### src/rtl/instr_fetch_unit_pkg.sv
// Shared CPU package: PC select constants, fetch FSM states and fault encodings.
package instr_fetch_unit_pkg;

   // Next-PC select used by the control unit
   localparam logic [1:0] PC_4      = 2'b00;
   localparam logic [1:0] PC_BRANCH = 2'b01;
   localparam logic [1:0] PC_JAL    = 2'b10;

   typedef enum logic [2:0] {
      StIdle,
      StReq,
      StWait,
      StDrain,
      StDone,
      StFault
   } fetch_state_e;

   typedef enum logic [1:0] {
      CauseNone       = 2'b00,
      CauseMisaligned = 2'b01,
      CauseTimeout    = 2'b10,
      CauseReserved   = 2'b11
   } fault_cause_e;

   function automatic logic word_aligned(input logic [31:0] addr);
      return addr[1:0] == 2'b00;
   endfunction

endpackage

### src/rtl/instr_fetch_unit_if.sv
// Instruction-memory request/response bus between fetch unit and memory.
interface instr_fetch_unit_if;
   logic        imem_req;
   logic [31:0] imem_addr;
   logic        imem_gnt;
   logic        imem_rvalid;
   logic [31:0] imem_rdata;

   modport master (
      output imem_req,
      output imem_addr,
      input  imem_gnt,
      input  imem_rvalid,
      input  imem_rdata
   );

   modport slave (
      input  imem_req,
      input  imem_addr,
      output imem_gnt,
      output imem_rvalid,
      output imem_rdata
   );
endinterface

### src/rtl/fetch_timeout_counter.sv
// Saturating cycle counter; expired flags the enabled cycle that reaches LIMIT.
module fetch_timeout_counter #(
   parameter int unsigned LIMIT = 16
) (
   input  logic clk,
   input  logic arst_n,
   input  logic clear,
   input  logic enable,
   output logic expired
);

   localparam int unsigned CntW = $clog2(LIMIT + 1);
   localparam logic [CntW-1:0] LimitVal   = CntW'(LIMIT);
   localparam logic [CntW-1:0] LimitMinus = CntW'(LIMIT - 1);

   logic [CntW-1:0] count_q;

   // Count enabled cycles, holding at LIMIT instead of wrapping
   always_ff @(posedge clk or negedge arst_n) begin
      if (!arst_n) begin
         count_q <= '0;
      end else if (clear) begin
         count_q <= '0;
      end else if (enable && (count_q < LimitVal)) begin
         count_q <= count_q + CntW'(1);
      end
   end

   // High in the cycle whose increment brings the count to LIMIT
   always_comb begin
      expired = enable & ~clear & (count_q >= LimitMinus);
   end

endmodule

### src/rtl/instr_fetch_unit.sv
// Instruction fetch unit: one outstanding fetch, flush/redirect, timeout and alignment faults.
module instr_fetch_unit
   import instr_fetch_unit_pkg::*;
#(
   parameter int unsigned TIMEOUT_CYCLES = 16
) (
   input  logic                  clk,
   input  logic                  arst_n,
   input  logic                  fetch_en,
   input  logic                  flush,
   input  logic [31:0]           pc,
   instr_fetch_unit_if.master    imem,
   output logic [31:0]           instr,
   output logic                  instr_valid,
   output logic                  fetch_busy,
   output logic                  fault,
   output logic [1:0]            fault_cause
);

   fetch_state_e state_q;
   fault_cause_e cause_q;
   logic [31:0]  addr_q;
   logic [31:0]  instr_q;
   logic         fault_q;
   logic         cnt_clear;
   logic         cnt_en;
   logic         cnt_expired;

   // Restart the timeout whenever a wait phase (WAIT or DRAIN) begins
   always_comb begin
      cnt_clear = ((state_q == StReq) & imem.imem_gnt) | ((state_q == StWait) & flush);
      cnt_en    = ((state_q == StWait) | (state_q == StDrain)) & ~imem.imem_rvalid;
   end

   fetch_timeout_counter #(
      .LIMIT (TIMEOUT_CYCLES)
   ) u_timeout (
      .clk     (clk),
      .arst_n  (arst_n),
      .clear   (cnt_clear),
      .enable  (cnt_en),
      .expired (cnt_expired)
   );

   // Fetch FSM with registered address, instruction and fault outputs
   always_ff @(posedge clk or negedge arst_n) begin
      if (!arst_n) begin
         state_q <= StIdle;
         addr_q  <= '0;
         instr_q <= '0;
         fault_q <= 1'b0;
         cause_q <= CauseNone;
      end else begin
         case (state_q)
            StIdle: begin
               if (!flush && fetch_en) begin
                  if (!word_aligned(pc)) begin
                     state_q <= StFault;
                     fault_q <= 1'b1;
                     cause_q <= CauseMisaligned;
                  end else begin
                     addr_q  <= pc;
                     state_q <= StReq;
                  end
               end
            end
            StReq: begin
               // A granted request must still be drained even when flushed
               if (imem.imem_gnt) begin
                  state_q <= flush ? StDrain : StWait;
               end else if (flush) begin
                  state_q <= StIdle;
               end
            end
            StWait: begin
               if (flush) begin
                  state_q <= StDrain;
               end else if (imem.imem_rvalid) begin
                  instr_q <= imem.imem_rdata;
                  state_q <= StDone;
               end else if (cnt_expired) begin
                  state_q <= StFault;
                  fault_q <= 1'b1;
                  cause_q <= CauseTimeout;
               end
            end
            StDrain: begin
               // Response is discarded; a lost response times out silently
               if (imem.imem_rvalid || cnt_expired) begin
                  state_q <= StIdle;
               end
            end
            StDone: begin
               state_q <= StIdle;
            end
            StFault: begin
               if (flush) begin
                  state_q <= StIdle;
                  fault_q <= 1'b0;
                  cause_q <= CauseNone;
               end
            end
            default: begin
               state_q <= StIdle;
            end
         endcase
      end
   end

   // Outputs decoded from state and registers
   always_comb begin
      imem.imem_req  = (state_q == StReq);
      imem.imem_addr = addr_q;
      instr          = instr_q;
      instr_valid    = (state_q == StDone) & ~flush;
      fetch_busy     = (state_q != StIdle);
      fault          = fault_q;
      fault_cause    = cause_q;
   end

endmodule

### src/flat_wrapper.sv
// flat-port wrapper written by rule: the top's interface ports become plain ports
module instr_fetch_unit_flat import instr_fetch_unit_pkg::*;
#(
   parameter int unsigned TIMEOUT_CYCLES = 16
)
  (clk, arst_n, fetch_en, flush, pc, instr, instr_valid, fetch_busy, fault, fault_cause, imem_imem_req, imem_imem_addr, imem_imem_gnt, imem_imem_rvalid, imem_imem_rdata);
  instr_fetch_unit_if imem_i ();
  input  logic clk;
  input  logic arst_n;
  input  logic fetch_en;
  input  logic flush;
  input  logic [31:0] pc;
  output logic [31:0] instr;
  output logic instr_valid;
  output logic fetch_busy;
  output logic fault;
  output logic [1:0] fault_cause;
  output wire logic [$bits(imem_i.imem_req)-1:0] imem_imem_req;
  output wire logic [$bits(imem_i.imem_addr)-1:0] imem_imem_addr;
  input wire logic [$bits(imem_i.imem_gnt)-1:0] imem_imem_gnt;
  input wire logic [$bits(imem_i.imem_rvalid)-1:0] imem_imem_rvalid;
  input wire logic [$bits(imem_i.imem_rdata)-1:0] imem_imem_rdata;
  assign imem_imem_req = imem_i.imem_req;
  assign imem_imem_addr = imem_i.imem_addr;
  assign imem_i.imem_gnt = imem_imem_gnt;
  assign imem_i.imem_rvalid = imem_imem_rvalid;
  assign imem_i.imem_rdata = imem_imem_rdata;
  instr_fetch_unit #(.TIMEOUT_CYCLES(TIMEOUT_CYCLES)) u_core (.clk(clk), .arst_n(arst_n), .fetch_en(fetch_en), .flush(flush), .pc(pc), .imem(imem_i), .instr(instr), .instr_valid(instr_valid), .fetch_busy(fetch_busy), .fault(fault), .fault_cause(fault_cause));
endmodule
### config.mk
export PLATFORM = ihp-sg13g2
export DESIGN_NAME = instr_fetch_unit_flat
export DESIGN_NICKNAME = d
export VERILOG_FILES = /design/src/rtl/instr_fetch_unit_pkg.sv /design/src/rtl/instr_fetch_unit_if.sv /design/src/rtl/fetch_timeout_counter.sv /design/src/rtl/instr_fetch_unit.sv /design/src/flat_wrapper.sv
export SDC_FILE = /design/constraint.sdc
export NUM_CORES = 1
export LEC_CHECK = 0
export ABC_CLOCK_PERIOD_IN_PS = 1200
export CAP_MARGIN = 25
export CELL_PAD_IN_SITES_DETAIL_PLACEMENT = 1
export CELL_PAD_IN_SITES_GLOBAL_PLACEMENT = 1
export CORE_MARGIN = 30
export CORE_UTILIZATION = 49
export DETAILED_ROUTE_END_ITERATION = 16
export DONT_BUFFER_PORTS = 1
export GPL_TIMING_DRIVEN = 0
export PLACE_DENSITY_LB_ADDON = 0.2
export RECOVER_POWER = 100
export SETUP_SLACK_MARGIN = 0.05
export SYNTH_ARGS = -nofsm -noshare
export SYNTH_HDL_FRONTEND = slang
export SYNTH_SLANG_ARGS = --single-unit
### constraint.sdc
create_clock -name clk -period 1.2 [get_ports clk]
set_clock_uncertainty 0.05 [all_clocks]
set_input_delay 0.06 -clock clk [delete_from_list [all_inputs] [get_ports clk]]
set_output_delay 0.06 -clock clk [all_outputs]
set_load 0.02 [all_outputs]
# Word-level counts from Yosys, hierarchy flattened
# Cells that the tools add are included.
dict set report classes {
  n_addsub 1
  n_mul 0
  div_mod_pow 0
  n_lt_le_gt_ge 2
  n_eq_ne 13
  shifts 0
  muxes 26
  n_bitwise 11
  n_reduce_logical 13
}
# operator count
set op_table {}
lappend op_table {{2-to-1 mux 3 bit} 8}
lappend op_table {{case mux 3 bit (5 select lines)} 1}
lappend op_table {{2-to-1 mux 2 bit} 6}
lappend op_table {{2-to-1 mux 5 bit} 2}
lappend op_table {{!= test 2 bit, second input constant} 5}
lappend op_table {{AND reduction 3 bit} 3}
lappend op_table {{2-to-1 mux 1 bit} 7}
lappend op_table {{AND reduction 7 bit} 1}
lappend op_table {{AND 1 bit} 6}
lappend op_table {{== test 3 x 2 -> 1 bit, second input constant} 2}
lappend op_table {{== test 3 bit, second input constant} 2}
lappend op_table {{case mux 2 bit (3 select lines)} 1}
lappend op_table {{nonzero test 3 bit} 2}
lappend op_table {{adder 5 x 1 -> 5 bit, second input constant} 1}
lappend op_table {{greater-or-equal comparator 5 x 4 -> 1 bit, second input constant} 1}
lappend op_table {{less-than comparator 5 bit, second input constant} 1}
lappend op_table {{!= test 2 x 1 -> 1 bit, second input constant} 2}
lappend op_table {{!= test 4 x 3 -> 1 bit, second input constant} 1}
lappend op_table {{== test 3 x 1 -> 1 bit, second input constant} 1}
lappend op_table {{logical NOT 3 bit} 1}
lappend op_table {{NOT 1 bit} 3}
lappend op_table {{case mux 1 bit (3 select lines)} 1}
lappend op_table {{logical AND 1 bit} 2}
lappend op_table {{logical NOT 2 bit} 1}
lappend op_table {{4 further kinds} 5}
dict set report totals {
  regBits 75
  latchBits 0
  ram_bits 0
  mem_bits_ro 0
  out_inout_bits 70
  word_cells 72
  memories 0
}

# Longest topological paths before layout
# Gate-level depths: netlist of run 1.
dict set report depth {
  depth_word 10
  mapped_depth 7
  ltp_nobuf 5
}

# Hierarchy
# A second synthesis of run 1 with hierarchy kept.
dict set report hier_totals {
  hier_cells 228
  area_unflattened_um2 5943.9
}
# mod instances cells_per_inst area_each_um2 seq_area_each_um2
set modules_own_cells {}
lappend modules_own_cells {instr_fetch_unit 1 203 5497.5 3429.2}
lappend modules_own_cells {fetch_timeout_counter 1 25 446.3 244.9}

# Worst setup path before layout of run 1
# Ideal clock, no wire load.
dict set report synth_timing {
  path_type {register -> register}
  start {reg u_core.state_q[2]}
  end {reg u_core.instr_q[0] (netlist: u_core.instr[0])}
  setup_ns 0.122
  t_arrival_ns 0.929
  required_time_ns 1.028
  slack_ns 0.099
  stages_incl_launch_ff 8
  n_path_buf 3
  synth_period_minus_slack_ns 1.101
  cell_sequence {dfrbpq_1 buf_16 nand2b_2 nor2_2 and2_1 buf_8 buf_8 mux2_1}
}
dict set report synth_via {
  elab_chain_cells 2
}
# item line_no
set synth_lines {}
lappend synth_lines {{start: declaration} instr_fetch_unit.sv:20} ;# fetch_state_e state_q;
lappend synth_lines {{start signal: assignment} instr_fetch_unit.sv:48} ;# state_q <= StIdle;
lappend synth_lines {{start signal: assignment} instr_fetch_unit.sv:58} ;# state_q <= StFault;
lappend synth_lines {{start signal: assignment} instr_fetch_unit.sv:63} ;# state_q <= StReq;
lappend synth_lines {{== test 3 x 2 -> 1 bit} instr_fetch_unit.sv:54} ;# case (state_q)
lappend synth_lines {{AND reduction 3 bit (no line)} --}
lappend synth_lines {{end signal: assignment} instr_fetch_unit.sv:79} ;# instr_q <= imem.imem_rdata;
lappend synth_lines {{end: declaration} instr_fetch_unit.sv:23} ;# logic [31:0] instr_q;
# No other way between the ends.
# A chain may end at the register's enable or synchronous reset.

# Worst setup path after layout of run 1
dict set report layout_timing {
  start {in flush}
  end {reg u_core.fault_q (netlist: u_core.fault)}
}
dict set report layout_via {
  elab_chain_cells 7
}
# item line_no
set layout_lines {}
lappend layout_lines {{start: declaration} flat_wrapper.sv:11} ;# input logic flush;
lappend layout_lines {{AND 1 bit} instr_fetch_unit.sv:31} ;# cnt_clear = ((state_q == StReq) & imem.imem_gnt) | ((state_q == StWait) & flush);
lappend layout_lines {{bitwise OR 1 bit} instr_fetch_unit.sv:31}
lappend layout_lines {{NOT 1 bit} fetch_timeout_counter.sv:31} ;# expired = enable & ~clear & (count_q >= LimitMinus);
lappend layout_lines {{AND 1 bit (2 in series)} fetch_timeout_counter.sv:31}
lappend layout_lines {{!= test 2 x 1 -> 1 bit (no line)} --}
lappend layout_lines {{AND reduction 7 bit (no line) (*)} --}
lappend layout_lines {{end signal: assignment} instr_fetch_unit.sv:51} ;# fault_q <= 1'b0;
lappend layout_lines {{end signal: assignment} instr_fetch_unit.sv:59} ;# fault_q <= 1'b1;
lappend layout_lines {{end signal: assignment} instr_fetch_unit.sv:83} ;# fault_q <= 1'b1;
lappend layout_lines {{end: declaration} instr_fetch_unit.sv:24} ;# logic fault_q;
# Mark *: on every way between the ends. The rest lies on a longest branch, timed or not.

==> metrics, run 1 <==
Post-Layout Cell Count=372; Largest delay share family, worst path=buffers and inverters; IO Pins=140; placed insts=240; ranking of synthesized cells by area=dfrbpq_1, mux2_1, buf_8; clock slew at reported path FFs=roughly 0.03 ns; Well-Tap Cells=0; pwr dens=approximately 1200 nW/µm²; Clk Latency, worst-skew pair=0.32 ns; Crit Path Class=in -> reg; DR pass1 iterations=4; crit end category=flip-flop; PortBufs=0; design area=8548 µm²; Max Cap Viol=0; Starting Density=a little under 50%; Routed wire per std cell=about 45 µm; worst hold slack=-0.2152 ns; Crit-path slowest cell=dlygate4sd3_1; R2R cell count=9; number of antenna diodes=0; setup TNS=-4.641 ns; Synth top area share=between 60% and 70%; RD Place Congestion=about 0.56; DRC errors left=0; vias per cell=6.470; Fillers=approximately 590; Reg2Reg Launch Point=u_core.state_q[2]; VDD IR max=roughly 17 mV; number of buffer and inverter stages on the critical path=4; CP peak stage delay=0.39 ns; RSZ-0062 raised after global routing=yes; Total Power=10.19 mW; CP cell instances=dlygate4sd3_1, buf_8, buf_1, a21o_1, a221oi_1, buf_2, nand2_2, a21oi_2, mux2_1; Critical Path Source Type=input port; placed cell area=around 6000 µm²; syn nets=300; Final nets=about 440; Least-Margin Pin Slew=roughly 0.19 ns; commonest cells in the netlist=dfrbpq_1, mux2_1, nor2_1, buf_8; total congestion overflow=0; first-pass GRT wire length=approximately 23 mm; CP Launch Point=flush; Core Rows=29; yosys warns=1; Reg area=3678 µm²; CTS max path bufs=2; share of cells above drive strength 1=20.16%; TritonCTS Sinks=75; fmax=about 750 MHz; Die Ht=roughly 170 µm; final period utilization=110.9%; final worst slack=-0.1302 ns; prevailing post-synth register cell=dfrbpq_1; syn_area_per_cell=approximately 26 µm²; critical path data arrival time=between 1 and 1.5 ns; most common cell in the netlist=dfrbpq_1; Mapped Area=slightly below 6000 µm²; final setup fails=between 60 and 70; R2R Setup Slk=-0.10 ns; reg2reg end=u_core.fault; initial antenna violation count=0; TritonCTS clock tree=built; Final Hold Viols=75; status=complete, but fails checks; violated checks=negative hold slack, max-fanout violations, negative setup slack; max-fanout violation count=1; headroom to the max-slew limit=between 90 and 100%; antenna-violating nets left=0; post-synthesis sequential area ratio=approximately 62%; fin. max-slew vios=0; largest net degree at the start of global routing=76; clk root buf=buf_4; initial drt markers=~140; Req. time, crit path=1.36 ns; TritonCTS Buffers=17; Final Core Density=a little under three quarters; vias in the first global route=2,575; DRT Wirelength=~17 mm; H-tree Lvls=4; Max FO, Critical Path=8; min Tclk post-route=1.330 ns; Die Area=about 29,000 µm²; #FFs+latches synth=75; largest area contributor in the netlist=dfrbpq_1; vias=around 2.4k; Post-Syn Instances=230; CTS Hold Bufs=between 60 and 70; core outline area=12,000 µm²; Yosys cell types=34; Chip Width=around 170 µm; worst slack at placement=-0.4223 ns; leakage dissipation=approximately 280 nW; worst min-delay path category=in -> async; area of the multi-input gates=1970 µm²; area delta synth->final=44.11%; Total GRT Usage=under 10%; Detail Placement HPWL=about 10 mm
flip-flops by register name (all words and copies together), names as in the netlist:
signal,cells
u_core.instr,32
u_core.fault,1
u_core.fault_cause,2
u_core.u_timeout.count_q,5
u_core.imem.imem_addr,32
u_core.state_q,3
repair_timing:
action                                 4_1_cts  5_1_grt
setup buffers                               28       17
cloned                                       0        0
gates resized for setup                     54       22
pin swaps                                   15       16
setup endpoints to repair                   76       76
endpoints found under the hold margin      148       75
placed cells by master (no fill, tap or decap), drive strengths merged, types with 2 or more instances in the layout:
master / instances
nor3: 3
dlygate4sd3: 68
nor2b: 4
a22oi: 3
nand2: 2
nand3b: 5
or2: 3
a21oi: 6
inv: 8
and2: 6
o21ai: 6
mux2: 63
nand4: 2
xor2: 3
a21o: 4
dfrbpq: 75
nand2b: 6
or3: 3
nor2: 14
nand3: 2
buf: 82
final cells by class:
cell class                 count  area share [%]
sequential                    75           43.03
timing repair buffer         120           23.63
buffer                        13           5.201
clock buffer                  17           4.585
inverter                       3          0.1910
multi-input combinational    139           23.05
clock inverter                 5          0.3184
cells by family (layout without fill, tap and decap cells):
| kind of cell | after synthesis | in the layout | synth area share (%) |
|---|---|---|---|
| flops | 75 | 75 | 61.95 |
| simple gates | 52 | 52 | 8.718 |
| compound gates | 20 | 20 | 3.669 |
| mux | 63 | 63 | 19.27 |
| xor+xnor | 4 | 4 | 0.9789 |
| buf+inv | 16 | 158 | 5.415 |
worst reg2reg max path: cells and delay by family, from the launching register on:
| kind | cells | stage delay [ns] |
|---|---|---|
| flops | 1 | 0.21 |
| simple gates | 2 | 0.15 |
| compound gates | 2 | 0.25 |
| buf+inv | 4 | 0.36 |
| mux | 1 | 0.17 |
worst max path at each step:
stage,cells past startpoint,slack (ns),end
finish,9,-0.13,u_core.fault
floorplan,7,0.1,u_core.instr[0]
CTS,8,-0.08,u_core.imem.imem_addr[11]
detailed placement,9,-0.42,u_core.instr[12]
global placement,6,-0.03,u_core.state_q[2]
global route,8,-0.18,u_core.imem.imem_addr[31]
report_power, final:
part,total [mW],internal (mW),switching (mW)
Sequential,6.12,4.91,1.21
Clock,1.68,1.02,0.669
Combinational,2.39,1.56,0.826
per-layer routing:
layer	global-route usage (%)	vias to the layer above	routed length (µm)
Metal5	0	-	0
Metal1	-	1154	-
Metal2	18.96	1205	9099
Metal3	12.03	48	7400
Metal4	0.1243	0	353
No activity file was read; power rests on OpenSTA's default activity.
==> run 2: changes to the inputs <==
- CTS_BUF_LIST: not set -> sg13g2_buf_8
==> run 2 against run 1 <==
  * Critical path depth is the same
  * Highest routed layer unchanged
  * Core utilization is 0.67 points lower
  * Count of clock-buffer cells in the layout unchanged
  * Largest cell class unchanged
  * Routed wire length grew 0.24%
  * Combinational power decreased by 4%
  * The run ends with max-fanout violations, negative setup slack unresolved
==> metrics, run 2 (synthesis gave the netlist of run 1 again) <==
status=complete, but fails checks; violated checks=max-fanout violations, negative setup slack; Crit Path Class=reg -> reg; CP Launch Point=u_core.state_q[2]; Reg2Reg Launch Point=u_core.state_q[2]; share of cells above drive strength 1=20.75% (+0.59 points); Routed wire per std cell=45.53 µm (+0.51%); core outline area=12,000 µm² (unchanged); Clk Latency, worst-skew pair=0.23 ns (-0.09 ns); DRC errors left=0 (unchanged); clk root buf=buf_8; TritonCTS Sinks=75 (unchanged); total congestion overflow=0 (unchanged); initial drt markers=100 (-31%); fmax=761.2 MHz (+1.3%); antenna-violating nets left=0 (unchanged); critical path data arrival time=1.37 ns (-0.12 ns); Core Rows=29 (unchanged); R2R cell count=9 (unchanged); Detail Placement HPWL=10.06 mm (unchanged); CTS max path bufs=2 (unchanged); vias per cell=6.375 (-1.5%); worst slack at placement=-0.4223 ns (unchanged); Least-Margin Pin Slew=0.7036 ns (+0.5181 ns); Final nets=438 (-0.23%); worst min-delay path category=in -> reg; Post-Layout Cell Count=371 (-0.27%); vias in the first global route=2,481 (-3.7%); reg2reg end=u_core.fault; commonest non-fill, non-tap cell in the layout=dfrbpq_1; Final Core Density=70.58% (-0.67 points); Die Area=28,910 µm² (unchanged); DRT Wirelength=16.89 mm (+0.24%); clock slew at reported path FFs=0.03 ns (about the same); Max FO, Critical Path=3 (-5); final period utilization=109.5% (-1.4 points); Reg area=3678 µm² (unchanged); commonest non-fill, non-tap cells in the layout=dfrbpq_1, dlygate4sd3_1, mux2_1, buf_8, buf_1; Req. time, crit path=1.26 ns (-0.10 ns); TritonCTS Buffers=17 (unchanged); Critical Path Source Type=flip-flop; headroom to the max-slew limit=71.94% (-21 points); first-pass GRT wire length=22.55 mm (-2.2%); area delta synth->final=42.77%; number of antenna diodes=0 (unchanged); final worst slack=-0.1138 ns (+0.01643 ns); Psw=2.729 mW (+0.96%); Die Ht=170.0 µm (unchanged); Total GRT Usage=7.512% (-0.075 points); Total Power=10.15 mW (-0.41%); Chip Width=170.0 µm (unchanged); largest net degree at the start of global routing=76 (unchanged); max-fanout violation count=4 (+3); R2R Setup Slk=-0.11 ns (about the same); Well-Tap Cells=0 (unchanged); placed insts=240 (unchanged); area of the multi-input gates=1967 µm² (-0.18%); PortBufs=0 (unchanged); Starting Density=49.44% (unchanged); WHS Path Cells=4; H-tree Lvls=4 (unchanged); final setup fails=67 (-2.9%); worst hold slack=0.01929 ns (+0.2345 ns); fin. max-slew vios=0 (unchanged); RD Place Congestion=0.5647 (unchanged); IO Pins=140 (unchanged); min Tclk post-route=1.314 ns (-0.01643 ns); VDD IR max=16.37 mV (-2.6%); leakage dissipation=281.5 nW (+1.1%); end point of the critical path=u_core.fault; sequential power share=60.3% (+0.3 points); Final Hold Viols=0 (-100%); Max Cap Viol=0 (unchanged); clock power share=17.1% (+0.6 points); switching share of power=26.89% (+0.37 points); vias=2,365 (-1.7%); TritonCTS clock tree=built; crit end category=flip-flop; internal power=7.419 mW (-0.91%); initial antenna violation count=0 (unchanged); DR pass1 iterations=4 (unchanged); RSZ-0062 raised after global routing=yes; combinational share of power=22.6% (-0.8 points); pwr dens=1198 nW/µm² (+0.53%); Fillers=594 (+1.2%)
## run 2: changes by cell type in the layout (fill, tap and decap cells not counted), sizes merged
| cell | previous run | this run |
|---|---|---|
| buf | 82 | 83 |
| dlygate4sd3 | 68 | 66 |
## run 2: worst min-delay path by stage
stage	start	endpoint	slack, ns
6_report	imem_imem_rvalid	u_core.u_timeout.count_q[3]	0.02
5_1_grt	imem_imem_rvalid	u_core.u_timeout.count_q[3]	0.02
4_1_cts	arst_n	u_core.imem.imem_addr[19]	-0.08
3_5_place_dp	imem_imem_rdata[31]	u_core.instr[31]	0.14
3_3_place_gp	imem_imem_rdata[24]	u_core.instr[24]	0.14
2_1_floorplan	arst_n	u_core.fault	0.11
## run 2: final cells by class
type | instances | area share [%]
multi-input combinational | 139 | 23.23
clock inverter | 5 | 0.3214
timing repair buffer | 119 | 22.84
sequential | 75 | 43.43
inverter | 3 | 0.1928
buffer | 13 | 5.250
clock buffer | 17 | 4.735
## run 2: layer usage
layer | vias to the layer above | GRT usage (%) | wire length [µm]
Metal5 | - | 0 | 0
Metal4 | 0 | 0 | 376
Metal3 | 64 | 11.76 | 7533
Metal2 | 1153 | 19.08 | 8983
Metal1 | 1148 | - | -
## run 2: critical path, stage by stage, from the launching register on
cell      delay (ns)
dfrbpq_2        0.20
buf_16          0.08
buf_16          0.07
buf_16          0.07
nor2b_2         0.08
a221oi_1        0.15
buf_2           0.13
nand2_2         0.08
a21oi_2         0.11
mux2_1          0.17
## run 2: through the flow
step	TNS (ns)	instance area, µm²
after CTS	-2.058	8165
after global placement	-0.1339	5931
after floorplan	0	5931
after detailed placement	-21.29	6004
final	-3.179	8468
after global routing	-6.633	8468
## run 2: power by group through the flow
stage	registers, mW	logic [mW]	clock network, mW
after floorplan	5.81	1.22	0
after global placement	6.15	1.37	0
after detailed placement	6.15	1.43	0
after CTS	6.14	1.98	1.72
after global routing	6.25	2.44	1.84
final	6.12	2.29	1.73
## run 2: timing repair
item	in CTS	in global routing
setup buffers	25	19
hold buffers	63	5
hold endpoints to repair	139	40
pin swaps	12	13
gates resized for setup	52	23
setup endpoints to repair	76	75
==> run 3: changes to the inputs <==
- ABC_CLOCK_PERIOD_IN_PS: 1200 -> 1600
- GPL_ROUTABILITY_DRIVEN: not set -> 0
- clock period: 1.2 -> 1.6 ns (I/O delays scaled with it)
==> run 3 against run 2 <==
  * Flip-flop and latch count did not move
  * First-iteration DRC count rose by 31%
  * Global-route usage fell by 0.60 points
  * Worst setup slack improved by 0.21 ns
  * Clock power fell by 26%
  * The flow finishes with violations (max-fanout violations)
  * Cell area fell by 11%
  * Via count fell by 11%
  * Sequential share of layout area rose by 5.6 points
  * Total power fell by 30%
  * Critical path depth did not move
  * Routed wire length fell by 13%
==> metrics, run 3 (synthesis gave the netlist of run 1 again) <==
RSZ-0062 raised after global routing=no; final worst slack=0.09348 ns (+0.2073 ns); TritonCTS clock tree=built; worst min-delay path category=in -> reg; number of antenna diodes=0 (unchanged); Chip Width=170.0 µm (unchanged); max-fanout violation count=3 (-1); end point of the critical path=u_core.instr[28]; core outline area=12,000 µm² (unchanged); TritonCTS Sinks=75 (unchanged); Core Rows=29 (unchanged); Starting Density=49.44% (unchanged); crit end category=flip-flop; internal power=5.218 mW (-30%); initial antenna violation count=0 (unchanged); R2R cell count=9 (unchanged); reg2reg end=u_core.instr[28]; Detail Route Metal4 WL=50 µm (-87%); CP Launch Point=u_core.state_q[2]; Max FO, Critical Path=8 (+5); Die Ht=170.0 µm (unchanged); fmax=663.8 MHz (-13%); switching share of power=26.08% (-0.81 points); H-tree Lvls=4 (unchanged); area of the multi-input gates=1936 µm² (-1.6%); TritonCTS Buffers=17 (unchanged); worst slack at placement=-0.02235 ns (+0.4000 ns); Reg area=3674 µm² (about the same); area delta synth->final=26.37%; VDD IR max=7.569 mV (-54%); vias=2,103 (-11%); IO Pins=140 (unchanged); final period utilization=94.16% (-15 points); clock power share=18.2% (+1.1 points); Req. time, crit path=1.65 ns (+0.39 ns); R2R Setup Slk=0.09 ns (+0.21 ns); Total GRT Usage=6.914% (-0.60 points); DRC errors left=0 (unchanged); final setup fails=0 (-100%); Routed wire per std cell=44.96 µm (-1.3%); Reg2Reg Launch Point=u_core.state_q[2]; combinational share of power=17.2% (-5.4 points); worst hold slack=0.06794 ns (+0.04866 ns); first-pass GRT wire length=21.00 mm (-6.9%); Critical Path Source Type=flip-flop; fin. max-slew vios=0 (unchanged); clock slew at reported path FFs=0.03 ns (about the same); vias per cell=6.412 (+0.58%); critical path data arrival time=1.56 ns (+0.19 ns); Die Area=28,910 µm² (unchanged); DR pass1 iterations=4 (unchanged); min Tclk post-route=1.507 ns (+0.1927 ns); CTS max path bufs=2 (unchanged); DRT Wirelength=14.75 mm (-13%); routed length on Metal3=6.765 mm (-10%); PortBufs=0 (unchanged); Fillers=630 (+6.1%); Max Cap Viol=0 (unchanged); Well-Tap Cells=0 (unchanged); Final nets=395 (-9.8%); leakage dissipation=326.1 nW (+16%); status=complete, but fails checks; largest net degree at the start of global routing=76 (unchanged); antenna-violating nets left=0 (unchanged); total congestion overflow=0 (unchanged); Detail Placement HPWL=10.06 mm (unchanged); violated checks=max-fanout violations; initial drt markers=131 (+31%); sequential power share=64.7% (+4.4 points); Psw=1.841 mW (-33%); Clk Latency, worst-skew pair=0.22 ns (about the same); Metal2 Wirelength=7.932 mm (-12%); Final Hold Viols=0 (unchanged); pwr dens=941.9 nW/µm² (-21%); commonest non-fill, non-tap cells in the layout=dfrbpq_1, dlygate4sd3_1, mux2_1, buf_8, nor2_1; vias in the first global route=2,398 (-3.3%); max layer used=Metal4; clk root buf=buf_8; Final Core Density=62.48% (-8.1 points); headroom to the max-slew limit=70.36% (-1.6 points); Crit Path Class=reg -> reg; share of cells above drive strength 1=14.63% (-6.1 points); commonest non-fill, non-tap cell in the layout=dfrbpq_1; Least-Margin Pin Slew=0.7432 ns (+0.03958 ns)
## run 3: cell types whose count changed in the layout (fill, tap and decap cells not counted), sizes merged
cell,previous run,this run
buf,83,42
dlygate4sd3,66,64
## run 3: area by class of cell
class | count | area share, %
Buffer | 13 | 3.849
Clock inverter | 5 | 0.3631
Timing Repair Buffer | 76 | 15.37
Multi-Input combinational cell | 139 | 25.83
Sequential cell | 75 | 49.02
Inverter | 3 | 0.2179
Clock buffer | 17 | 5.350
## run 3: per-stage QoR
stage | std cells | cell area, µm² | power (mW) | TNS [ns]
floorplan | 230 | 5931 | 5.273 | 0
global placement | 230 | 5931 | 5.641 | 0
detailed placement | 240 | 6004 | 5.690 | -0.2261
CTS | 325 | 7472 | 7.073 | 0
global route | 328 | 7495 | 7.369 | 0
finish | 328 | 7495 | 7.060 | 0
## run 3: worst max-delay path, stage by stage (launching register included)
cell      delay (ns)
dfrbpq_1        0.22
buf_16          0.10
buf_1           0.14
nand2b_2        0.17
nor2_2          0.09
and2_1          0.12
buf_8           0.09
buf_8           0.07
buf_2           0.14
mux2_1          0.20
## run 3: metal layers
| metal | up-vias | global-route usage (%) |
|---|---|---|
| Metal5 | - | 0 |
| Metal4 | 0 | 0 |
| Metal3 | 12 | 11.33 |
| Metal2 | 1033 | 16.92 |
| Metal1 | 1058 | - |
## run 3: worst min path at each step
stage                                    from                        end  slack (ns)  cells past startpoint
final                                   pc[1]      u_core.fault_cause[0]        0.07                      3
after detailed placement  imem_imem_rdata[31]           u_core.instr[31]        0.16                      1
after CTS                              arst_n  u_core.imem.imem_addr[19]       -0.06                      0
after global routing            imem_imem_gnt          u_core.state_q[0]        0.08                      4
after floorplan                        arst_n               u_core.fault        0.13                      0
after global placement    imem_imem_rdata[24]           u_core.instr[24]        0.16                      1
## run 3: power groups by stage
| stage | logic, mW | registers [mW] | clock network (mW) |
|---|---|---|---|
| 6_report | 1.21 | 4.57 | 1.28 |
| 5_1_grt | 1.32 | 4.68 | 1.37 |
| 4_1_cts | 1.18 | 4.60 | 1.29 |
| 3_5_place_dp | 1.08 | 4.61 | 0 |
| 3_3_place_gp | 1.03 | 4.61 | 0 |
| 2_1_floorplan | 0.912 | 4.36 | 0 |
## run 3: timing repair
action | CTS | global route
setup buffers | 0 | 1
hold endpoints to repair | 131 | 55
resized for setup | 6 | 3
setup endpoints to repair | 46 | 46
hold buffers | 63 | 2
